File: config.mk
export PLATFORM = ihp-sg13g2
export DESIGN_NAME = seq_multiplier
export DESIGN_NICKNAME = d
export VERILOG_FILES = /design/src/rtl/seq_multiplier.sv
export SDC_FILE = /design/constraint.sdc
export NUM_CORES = 1
export LEC_CHECK = 0
export ABC_AREA = 1
export BUFFER_PORTS_ARGS = -buffer_cell sg13g2_buf_1
export CAP_MARGIN = 40
export CORE_MARGIN = 17
export CORE_UTILIZATION = 30
export DETAILED_ROUTE_END_ITERATION = 8
export GPL_ROUTABILITY_DRIVEN = 1
export HOLD_SLACK_MARGIN = 0.03
export SLEW_MARGIN = 5
export SYNTH_ARGS = -nofsm -noshare
export SYNTH_HDL_FRONTEND = slang
export SYNTH_SLANG_ARGS = --single-unit
File: constraint.sdc
create_clock -name clk -period 2.38 [get_ports clk]
set_input_delay 0.238 -clock clk [delete_from_list [all_inputs] [get_ports clk]]
set_output_delay 0.238 -clock clk [all_outputs]
set_load 0.02 [all_outputs]
File: src/rtl/seq_multiplier.sv
// Sequential unsigned shift-add multiplier, one multiplier bit per CALC cycle.
// Optional early termination when no set multiplier bits remain: define MUL_EARLY_TERM_EN.
module seq_multiplier #(
    parameter int unsigned WIDTH = 10
) (
    input  logic             clk,
    input  logic             sclr,
    input  logic             start,
    input  logic [WIDTH-1:0] a_in,
    input  logic [WIDTH-1:0] b_in,
    output logic [WIDTH-1:0] pout,
    output logic             ovf,
    output logic             busy,
    output logic             valid
);

    localparam int unsigned CW = (WIDTH > 1) ? $clog2(WIDTH) : 1;
    localparam logic [CW-1:0] LAST_CNT = CW'(WIDTH - 1);

    localparam logic [1:0] StIdle = 2'd0;
    localparam logic [1:0] StCalc = 2'd1;
    localparam logic [1:0] StDone = 2'd2;

    logic [1:0]         state_q, state_d;
    logic [2*WIDTH-1:0] m_q, m_d;
    logic [WIDTH-1:0]   r_q, r_d;
    logic [2*WIDTH-1:0] p_q, p_d;
    logic [CW-1:0]      cnt_q, cnt_d;
    logic [WIDTH-1:0]   pout_q, pout_d;
    logic               ovf_q, ovf_d;

    logic [2*WIDTH-1:0] addend;
    logic [2*WIDTH-1:0] sum;
    logic               last_step;

    always_comb begin
        addend = r_q[0] ? m_q : '0;
        sum    = p_q + addend;
`ifdef MUL_EARLY_TERM_EN
        // Stop once the bits still to be shifted in are all zero.
        last_step = (cnt_q == LAST_CNT) || ((r_q >> 1) == '0);
`else
        last_step = (cnt_q == LAST_CNT);
`endif
    end

    always_comb begin
        state_d = state_q;
        m_d     = m_q;
        r_d     = r_q;
        p_d     = p_q;
        cnt_d   = cnt_q;
        pout_d  = pout_q;
        ovf_d   = ovf_q;

        case (state_q)
            StIdle: begin
                if (start) begin
                    m_d     = {{WIDTH{1'b0}}, a_in};
                    r_d     = b_in;
                    p_d     = '0;
                    cnt_d   = '0;
                    state_d = StCalc;
                end
            end
            StCalc: begin
                p_d   = sum;
                m_d   = m_q << 1;
                r_d   = r_q >> 1;
                cnt_d = cnt_q + 1'b1;
                if (last_step) begin
                    // Result registers capture the sum including this cycle's add.
                    pout_d  = sum[WIDTH-1:0];
                    ovf_d   = |sum[2*WIDTH-1:WIDTH];
                    state_d = StDone;
                end
            end
            StDone: begin
                state_d = StIdle;
            end
            default: begin
                state_d = StIdle;
            end
        endcase
    end

    always_ff @(posedge clk) begin
        if (!sclr) begin
            state_q <= StIdle;
            m_q     <= '0;
            r_q     <= '0;
            p_q     <= '0;
            cnt_q   <= '0;
            pout_q  <= '0;
            ovf_q   <= 1'b0;
        end else begin
            state_q <= state_d;
            m_q     <= m_d;
            r_q     <= r_d;
            p_q     <= p_d;
            cnt_q   <= cnt_d;
            pout_q  <= pout_d;
            ovf_q   <= ovf_d;
        end
    end

    assign pout  = pout_q;
    assign ovf   = ovf_q;
    assign busy  = (state_q == StCalc);
    assign valid = (state_q == StDone);

endmodule

==> impl_results.md, run 1 <==
* Reg2Reg Setup Slack at 0.24 ns
* Clock Path Buffers at 2
* CTS root buf: buf_8
* Htree depth at 4
* Worst-Skew Late Latency at 0.29 ns
* Clk pin slew, worst setup/hold paths at 0.03 ns
* Fill count at ~1400
* Most used cell, CP: nand2_2
* Std-Cell Rows at 39
* Max cap viols at 0
* Die Wd at between 150 and 200 µm
* Peak supply drop at 0.00396 V
* I/O pins at 36
* CTS tree: done
* Failing checks: max-fanout violations
* Worst hold slack at 0.127 ns
* GP Congestion at roughly 0.46
* Share of post-route cells with drive strength above 1 at 0.0695
* Die height at 185 µm
* CTS Sinks at 67
* Status: finished with violations
* Buffers and inverters on the worst path at 3
* Final Max Slew Viols at 0
* Relative slew slack at 0.877
* PortBufs at 35
* Yosys warns at 1
* Vias in the first global route at approximately 3400
* Final setup vio count at 0
* Via count at 3248
* Worst min-delay path category: in2reg
* Postcts setup bufs at 0
* Hold worst-path end: r_q[8]
* Layout Skew at roughly 0.0046 ns
* Minimum clock period at 2.14 ns
* Flops & latches, synth at 67
* Distinct cell type count after synthesis at 29
* Mapped cell area at 6790 µm²
* Sequential cell area at ~3300 µm²
* CP peak stage delay at 0.24 ns
* Syn Inst Count at about 470
* Worst EP required at around 2.6 ns
* Nets at 616
* Initial drt markers at 171
* Reg2reg start: r_q[0]
* Final wirelength at ~13000 µm
* Hold_sp: b_in[8]
* DR pass1 iterations at 4
* Sequential share of the synthesized area at 0.483
* Gr ovfl total at 0
* Final-report hold violation count at 0
* Slowest CP cell: dfrbpq_1
* Pin count of the biggest net entering global routing at 17
* Worst Path Class, Setup: reg2reg
* CP Cell Sequence: buf_1, buf_2, inv_1, o21ai_1, nand2b_1, nor2_1, nand2_2, nand2_2, nand2_2, nand2_1, nand2_1, xor2_1, nor3_1, nand3_1, nor2_1, nand2_2, nor2_2, nand2_1, nor2_2, a21oi_2
* Core ar. at 22100 µm²
* Register-to-Register Path Depth at 20
* Tcrit/Tclk final at 0.898
* Worst hold stages at 3
* # diodes at 0
* RSZ-0062 raised after global routing: no
* DR DRC count at 0
* Tap cells at 0
* Synthesized area per cell at 14.6 µm²
* Leak at 890 nW
* Tot GR Track Use at 0.0520
* First-pass GRT wire length at 20600 µm
* DPL Wire Length at 9770 µm
* CP delay by family, top: simple AND/OR/NAND/NOR gates
* Reg-to-reg endpoint: ovf
* P per Cell Area at 376 nW/µm²
* Synth Flop Type: dfrbpq_1
* DRT antenna net count at 0
* Routed length per placed instance at 20.9 µm
* Setup tns final at 0 ns
* CTS buffer count at 17
* Drt via density at 5.38
* Die area at 34000 µm²
* Fmax at 468 MHz
* Area grow syn2layout at 22.7%
* Max Fanout on Critical Path at 8
* Initial antenna violation count at 0
* Multi-input gate area at 3040 µm²
* Max-fanout violation count at 1
* Initial Util at 0.308
* Setup crit end kind: flop
* Slew at the pin closest to its max-slew limit at 0.307 ns
* Worst setup SP type: flop
* Critical path arrival at 2.30 ns
-- cells by family after synthesis --
kind of cell	count (synthesis)	synth area share
flip-flops	67	0.483
AO/OA/AOI/OAI	105	0.154
buffers and inverters	66	0.0678
AND/OR/NAND/NOR	210	0.255
other	1	0.00107
XOR/XNOR	18	0.0385
-- tightest hold or removal path, delay by kind of cell --
| family | cells | cell delay [ns] |
|---|---|---|
| compound gates | 1 | 0.05 |
| simple gates | 1 | 0.03 |
| buf+inv | 1 | 0.05 |
-- synth_stat cells, drive strengths merged, types with 4 or more instances --
| cell type | count | share of area |
|---|---|---|
| nand3 | 24 | 0.032 |
| nor2 | 48 | 0.052 |
| nor2b | 9 | 0.013 |
| inv | 41 | 0.033 |
| nand2 | 101 | 0.12 |
| nand2b | 7 | 0.010 |
| o21ai | 18 | 0.024 |
| a221oi | 5 | 0.011 |
| xor2 | 11 | 0.024 |
| and3 | 4 | 0.0075 |
| buf | 25 | 0.035 |
| nor3 | 13 | 0.017 |
| a22oi | 23 | 0.037 |
| dfrbpq | 67 | 0.48 |
| a21oi | 56 | 0.077 |
| xnor2 | 7 | 0.015 |
-- placed cells by master, fill, tap and decap left out, types with 6 or more instances in the layout --
cell type / synthesis / routed
buf_1: 22 / 65
nor2_1: 46 / 46
xor2_1: 11 / 11
o21ai_1: 18 / 18
buf_16: 1 / 16
nand3_1: 24 / 24
dfrbpq_1: 67 / 67
a21oi_1: 53 / 53
nor2b_1: 7 / 7
nand2b_1: 6 / 6
nor3_1: 13 / 13
xnor2_1: 7 / 7
tiehi: 1 / 67
nand2_1: 85 / 85
nand2_2: 16 / 16
a22oi_1: 23 / 23
inv_1: 41 / 54
-- state kept, by name, summed over array words and instances (netlist names) --
register	cells
m_q	20
p_q	20
pout	10
r_q	10
cnt_q	4
state_q	2
ovf	1
-- worst max path at each step --
stage	start	end	depth (start not counted)
after floorplan	r_q[0]	p_q[16]	25
after global placement	r_q[0]	ovf	17
after detailed placement	r_q[0]	ovf	20
after CTS	r_q[0]	ovf	20
after global routing	r_q[0]	ovf	21
final	r_q[0]	ovf	20
-- through the flow --
| stage | std cells | utilization | area (µm²) | power [mW] | setup WS, ns |
|---|---|---|---|---|---|
| floorplan | 533 | - | 7270 | 1.67 | 0.484 |
| global placement | 574 | 0.340 | 7520 | 1.70 | 0.288 |
| detailed placement | 574 | 0.340 | 7520 | 1.70 | 0.195 |
| CTS | 604 | 0.378 | 8340 | 3.17 | 0.173 |
| global route | 604 | 0.378 | 8340 | 3.23 | 0.00763 |
| finish | 604 | 0.378 | 8340 | 3.14 | 0.243 |
-- where the power goes --
group          switching [mW]  internal, mW  total [mW]
logic                  0.0871        0.0336       0.121
registers              0.0136          1.56        1.57
clock network           0.423          1.02        1.44
-- area by class of cell --
cell class                 count  share of cell area
multi-input combinational    333               0.365
inverter                      41              0.0268
tie                           67              0.0583
sequential                    67               0.394
clock inverter                13             0.00849
timing repair buffer          66              0.0577
clock buffer                  17              0.0899
-- repair_timing --
action                     4_1_cts  5_1_grt
gates resized for setup          0        1
setup endpoints to repair        0        4
hold buffers                     0        0
-- per-layer routing --
metal | part of all wire | GRT usage | wire [µm] | vias up
Metal1 | - | - | - | 1792
Metal5 | 0 | 0 | 0 | -
Metal3 | 0.43 | 0.0815 | 5360 | 62
Metal2 | 0.55 | 0.132 | 6890 | 1394
Metal4 | 0.028 | 0 | 349 | 0
(Power assumes the default switching activity.)
==> run 2: changes to the inputs <==
--- a/config.mk
+++ b/config.mk
@@ -6,13 +6,17 @@
 export NUM_CORES = 1
 export LEC_CHECK = 0
 export ABC_AREA = 1
-export BUFFER_PORTS_ARGS = -buffer_cell sg13g2_buf_1
+export BUFFER_PORTS_ARGS = -buffer_cell sg13g2_buf_2
 export CAP_MARGIN = 40
+export CELL_PAD_IN_SITES_DETAIL_PLACEMENT = 0
+export CELL_PAD_IN_SITES_GLOBAL_PLACEMENT = 1
 export CORE_MARGIN = 17
 export CORE_UTILIZATION = 30
 export DETAILED_ROUTE_END_ITERATION = 8
 export GPL_ROUTABILITY_DRIVEN = 1
 export HOLD_SLACK_MARGIN = 0.03
+export PLACE_DENSITY_LB_ADDON = 0.1
+export REMOVE_ABC_BUFFERS = 1
 export SLEW_MARGIN = 5
 export SYNTH_ARGS = -nofsm -noshare
 export SYNTH_HDL_FRONTEND = slang
==> run 2 against run 1 <==
Net effect:
- the flow still finishes with violations (max-fanout violations)
- maximum frequency is 2.9% higher
- cell count is 0.50% higher
- first-iteration DRC count is 27% lower
- combinational power grew 5%
- utilization increased by 0.39 points
- non-clock buffer count is 3 higher
- global-route usage rose by 0.45 points
- wire length grew 4.5%
- count of clock-buffer cells in the layout unchanged
- via count fell by 2.4%
- critical path type unchanged
- largest cell class unchanged
- highest routed layer unchanged
==> impl_results.md, run 2 (synthesized netlist as in run 1, its figures left out) <==
* Tot GR Track Use at 0.0564
* Postcts setup bufs at 0
* Slew at the pin closest to its max-slew limit at 0.342 ns
* Drt via density at approximately 5.2
* Die area at 34000 µm²
* Final wirelength at 13200 µm
* DR DRC count at 0
* Std-Cell Rows at 39
* Nets at 619
* Fin util at 0.382
* Clk pin slew, worst setup/hold paths at 0.03 ns
* Critical path arrival at 2.26 ns
* P per Cell Area at 374 nW/µm²
* Share of post-route cells with drive strength above 1 at 0.129
* Fmax at just under 500 MHz
* DP Worst Slack at 0.205 ns
* Pin count of the biggest net entering global routing at 17
* Relative slew slack at 0.863
* Tap cells at 0
* Initial drt markers at 124
* Worst-Skew Late Latency at 0.30 ns
* Peak supply drop at 0.00811 V
* Htree depth at 4
* Most common cell after layout, fill and taps aside: nand2_1
* Max Fanout on Critical Path at 4
* CTS root buf: buf_8
* Vias in the first global route at 3434
* Final-report hold violation count at 0
* Top Registers: m_q x20, p_q x20
* Max cap viols at 0
* Max-fanout violation count at 1
* Worst EP required at 2.56 ns
* Initial Util at 0.308
* Die height at roughly 180 µm
* DRT antenna net count at 0
* Status: finished with violations
* CTS tree: done
* Initial antenna violation count at 0
* Resized cells post-CTS at 0
* Layout Skew at 0.00263 ns
* Clock Path Buffers at 2
* Hold_buf cts at 0
* Via count at 3170
* Setup tns final at 0 ns
* Core ar. at 22100 µm²
* Worst Path Class, Setup: reg2reg
* DR pass1 iterations at 4
* Setup crit end kind: flop
* I/O pins at 36
* Gr ovfl total at 0
* Final setup vio count at 0
* Setup WS post-layout at about 0.3 ns
* PortBufs at 35
* GP Congestion at 0.473
* Commonest cells after routing, fill and taps aside: nand2_1 (85), tiehi (67), dfrbpq_1 (66)
* # placed instances at 577
* Area grow syn2layout at 24.0%
* Tcrit/Tclk final at 0.873
* CTS buffer count at 17
* # diodes at 0
* Worst hold slack at about 0.12 ns
* Minimum clock period at about 2.1 ns
* Failing checks: max-fanout violations
* RSZ-0062 raised after global routing: no
* Final Max Slew Viols at 0
* Worst min-delay path category: in2reg
* Worst setup SP type: flop
* Die Wd at about 180 µm
* CTS Sinks at 67
* DPL Wire Length at 10300 µm
* Final cell count without fillers at 607
* Leak at 884 nW
* Routed length per placed instance at 21.7 µm
* First-pass GRT wire length at 21400 µm
==> run 2: worst paths after layout <==
check | startpoint | end | cells after the start | slack (ns)
setup / recovery | m_q[0] | ovf | 24 | 0.30
hold / removal | b_in[7] | r_q[7] | 3 | 0.12
setup reg to reg | m_q[0] | ovf | 24 | 0.30
hold reg to reg | pout[0] | pout[0] | 2 | 0.30
==> run 2: metal layers <==
layer	GRT usage	routed length (µm)	vias up
Metal1	-	-	1804
Metal2	0.143	7330	1347
Metal3	0.0888	5760	19
Metal4	0	73	0
Metal5	0	0	-
==> run 2: final cells by class <==
class	instances	area [µm²]
Tie cell	67	486
Multi-Input combinational cell	333	3040
Clock inverter	13	70.8
Fill cell	1460	13700
Timing Repair Buffer	69	566
Inverter	41	223
Sequential cell	67	3280
Clock buffer	17	749
==> run 2: metrics by stage <==
stage	area, µm²	total power [mW]
CTS	8420	3.19
global placement	7600	1.71
detailed placement	7600	1.72
global route	8420	3.26
finish	8420	3.15
floorplan	7040	1.65
==> run 2: where the power goes <==
part | internal, mW | switching (mW)
Clock | 1.02 | 0.426
Sequential | 1.56 | 0.0147
Combinational | 0.0386 | 0.0888
==> run 2: critical path, cell delays in order, from the launching register on <==
cell and delay [ns]:
dfrbpq_1 0.22, nand2_2 0.08, nor2b_2 0.08, a21oi_2 0.08, nand2_2 0.05, nand3_1 0.09, nand2_2 0.06, nand2_2 0.05
nand2_2 0.05, nand3_1 0.09, nand2_2 0.06, nand2_2 0.05, nand2_2 0.04, nand2_2 0.07, nand2_1 0.06, nand2_1 0.07
xor2_1 0.12, nor3_1 0.11, nand3_1 0.12, nor2_1 0.09, nand2_2 0.07, nor2_2 0.05, nand2_1 0.08, nor2_2 0.07
a21oi_2 0.05
==> run 3: changes to the inputs <==
--- a/config.mk
+++ b/config.mk
@@ -14,6 +14,7 @@
 export CORE_UTILIZATION = 30
 export DETAILED_ROUTE_END_ITERATION = 8
 export GPL_ROUTABILITY_DRIVEN = 1
+export GPL_TIMING_DRIVEN = 0
 export HOLD_SLACK_MARGIN = 0.03
 export PLACE_DENSITY_LB_ADDON = 0.1
 export REMOVE_ABC_BUFFERS = 1
==> run 3 against run 2 <==
Net effect:
- the run still ends with max-fanout violations unresolved
- wire length grew 9.6%
- maximum frequency shrank 3.9%
- first-iteration DRC count shrank 0.81%
- critical path depth grew 2
- combinational power grew 12%
- design area grew 2.4%
- cell count grew 3.1%
- sequential share of layout area shrank 0.92 points
- largest cell class unchanged
==> impl_results.md, run 3 (synthesized netlist as in run 1, its figures left out) <==
* Worst hold slack at 0.108 ns
* Worst EP required at about 2.6 ns
* Most common cell after layout, fill and taps aside: nand2_1
* Core ar. at 22100 µm²
* Clock Path Buffers at 2
* Status: finished with violations
* Commonest cells after routing, fill and taps aside: nand2_1 (80), tiehi (67), dfrbpq_1 (66)
* RSZ-0062 raised after global routing: yes
* Final Max Slew Viols at 0
* Critical path arrival at 2.34 ns
* I/O pins at 36
* Metal4 Routed Length at about 110 µm
* Slew at the pin closest to its max-slew limit at 0.272 ns
* Fmax at about 460 MHz
* Die height at approximately 180 µm
* Gr ovfl total at 0
* CTS Sinks at 67
* Via count at 3326
* Pin count of the biggest net entering global routing at 17
* Die Wd at 185 µm
* Final setup vio count at 0
* Worst setup SP type: flop
* DR WL Metal3 at slightly above 6000 µm
* Total power draw at 3.18 mW
* Std-Cell Rows at 39
* CTS tree: done
* Hold_buf cts at 0
* Setup crit end kind: flop
* Tot GR Track Use at 0.0618
* Fill count at 1481
* Leak at 866 nW
* Initial antenna violation count at 0
* Vias in the first global route at ~3400
* Share of post-route cells with drive strength above 1 at 0.144
* CTS buffer count at 17
* DR pass1 iterations at 4
* Routed length per placed instance at 23.0 µm
* Worst min-delay path category: in2reg
* DRT antenna net count at 0
* Layout Skew at ~0.014 ns
* P per Cell Area at 368 nW/µm²
* Initial drt markers at 123
* Clk pin slew, worst setup/hold paths at 0.03 ns
* Worst-Skew Late Latency at roughly 0.31 ns
* Reg2Reg Setup Slack at 0.22 ns
* Initial Util at 0.308
* CTS root buf: buf_8
* Wl on Metal2 at 8100 µm
* Tcrit/Tclk final at 0.908
* # diodes at 0
* # placed instances at 585
* Area grow syn2layout at 27.0%
* Failing checks: max-fanout violations
* Max Fanout on Critical Path at 4
* Final wirelength at 14400 µm
* Minimum clock period at 2.16 ns
* GP Congestion at 0.473
* Worst Path Class, Setup: reg2reg
* Final-report hold violation count at 0
* Nets at between 600 and 700
* DR DRC count at 0
* DPL Wire Length at 11000 µm
* Relative slew slack at 0.891
* Peak supply drop at 0.00423 V
* Tap cells at 0
* Final cell count without fillers at 626
* Top Registers: m_q x20, p_q x20
* Max layer used: Metal4
* Htree depth at 4
* Max-fanout violation count at 1
* Max cap viols at 0
* PortBufs at 35
* First-pass GRT wire length at 22900 µm
* Die area at 34000 µm²
* Drt via density at 5.31
## run 3: changes by cell type in the layout (fill, tap and decap cells not counted)
cell,change
buf_1,+16
nor3_1,-1
inv_2,+1
buf_4,+2
nor3_2,+1
nor2_2,+2
nor2_1,-2
nand2_2,+5
nand2_1,-5
buf_8,+1
inv_1,-1
## run 3: metrics by stage
step | cell area, µm² | setup TNS [ns] | utilization | setup WS [ns]
global placement | 7350 | -77.62 | 0.333 | -2.01
global route | 8630 | -0.0369 | 0.391 | -0.0203
floorplan | 7040 | -0.940 | - | -0.177
finish | 8630 | 0 | 0.391 | 0.219
CTS | 8480 | 0 | 0.384 | 0.0329
detailed placement | 7660 | -0.100 | 0.347 | -0.0701
## run 3: what timing repair did
item,CTS,global route
pin swaps,0,7
setup endpoints to repair,4,9
setup buffers,0,12
resized for setup,3,14
cloned,0,0
## run 3: path summary, 6_finish.rpt
| path | from | cells after the start | endpoint |
|---|---|---|---|
| hold / removal | b_in[5] | 3 | r_q[5] |
| setup / recovery | r_q[0] | 26 | ovf |
| hold reg to reg | pout[0] | 2 | pout[0] |
| setup reg to reg | r_q[0] | 26 | ovf |
## run 3: worst max-delay path, cell delays in order, from the launching register on
cell and delay, ns:
dfrbpq_2 0.23, buf_8 0.10, nand2_2 0.05, nor2b_2 0.07
a21oi_2 0.08, nand2_2 0.04, nand3_1 0.10, nand2_2 0.06
nand2_2 0.05, nand2_2 0.04, nand3_1 0.09, nand2_2 0.06
nand2_2 0.05, nand2_2 0.04, nand2_2 0.08, nand2b_2 0.06
nand2_2 0.05, nand2_2 0.04, nand3_1 0.13, nand2_2 0.06
nand3_1 0.15, nand2_2 0.06, nand2_2 0.05, xor2_1 0.11
nand2_2 0.07, nor2_2 0.07, a21oi_2 0.06
## run 3: layout make-up
| type | instances | area (µm²) | area share |
|---|---|---|---|
| Multi-Input combinational cell | 333 | 3080 | 0.357 |
| Clock inverter | 13 | 70.8 | 0.00820 |
| Timing Repair Buffer | 88 | 735 | 0.0852 |
| Sequential cell | 67 | 3280 | 0.381 |
| Inverter | 41 | 225 | 0.0261 |
| Clock buffer | 17 | 749 | 0.0869 |
| Tie cell | 67 | 486 | 0.0564 |
## run 3: layer usage
layer,global-route usage,up-vias
Metal1,-,1848
Metal2,0.155,1460
Metal3,0.0971,18
Metal4,0.00105,0
Metal5,0,-
## run 3: report_power, final
| group | switching, mW | internal, mW | total (mW) |
|---|---|---|---|
| clock | 0.440 | 1.02 | 1.46 |
| combinational | 0.0976 | 0.0442 | 0.142 |
| sequential | 0.0134 | 1.56 | 1.57 |
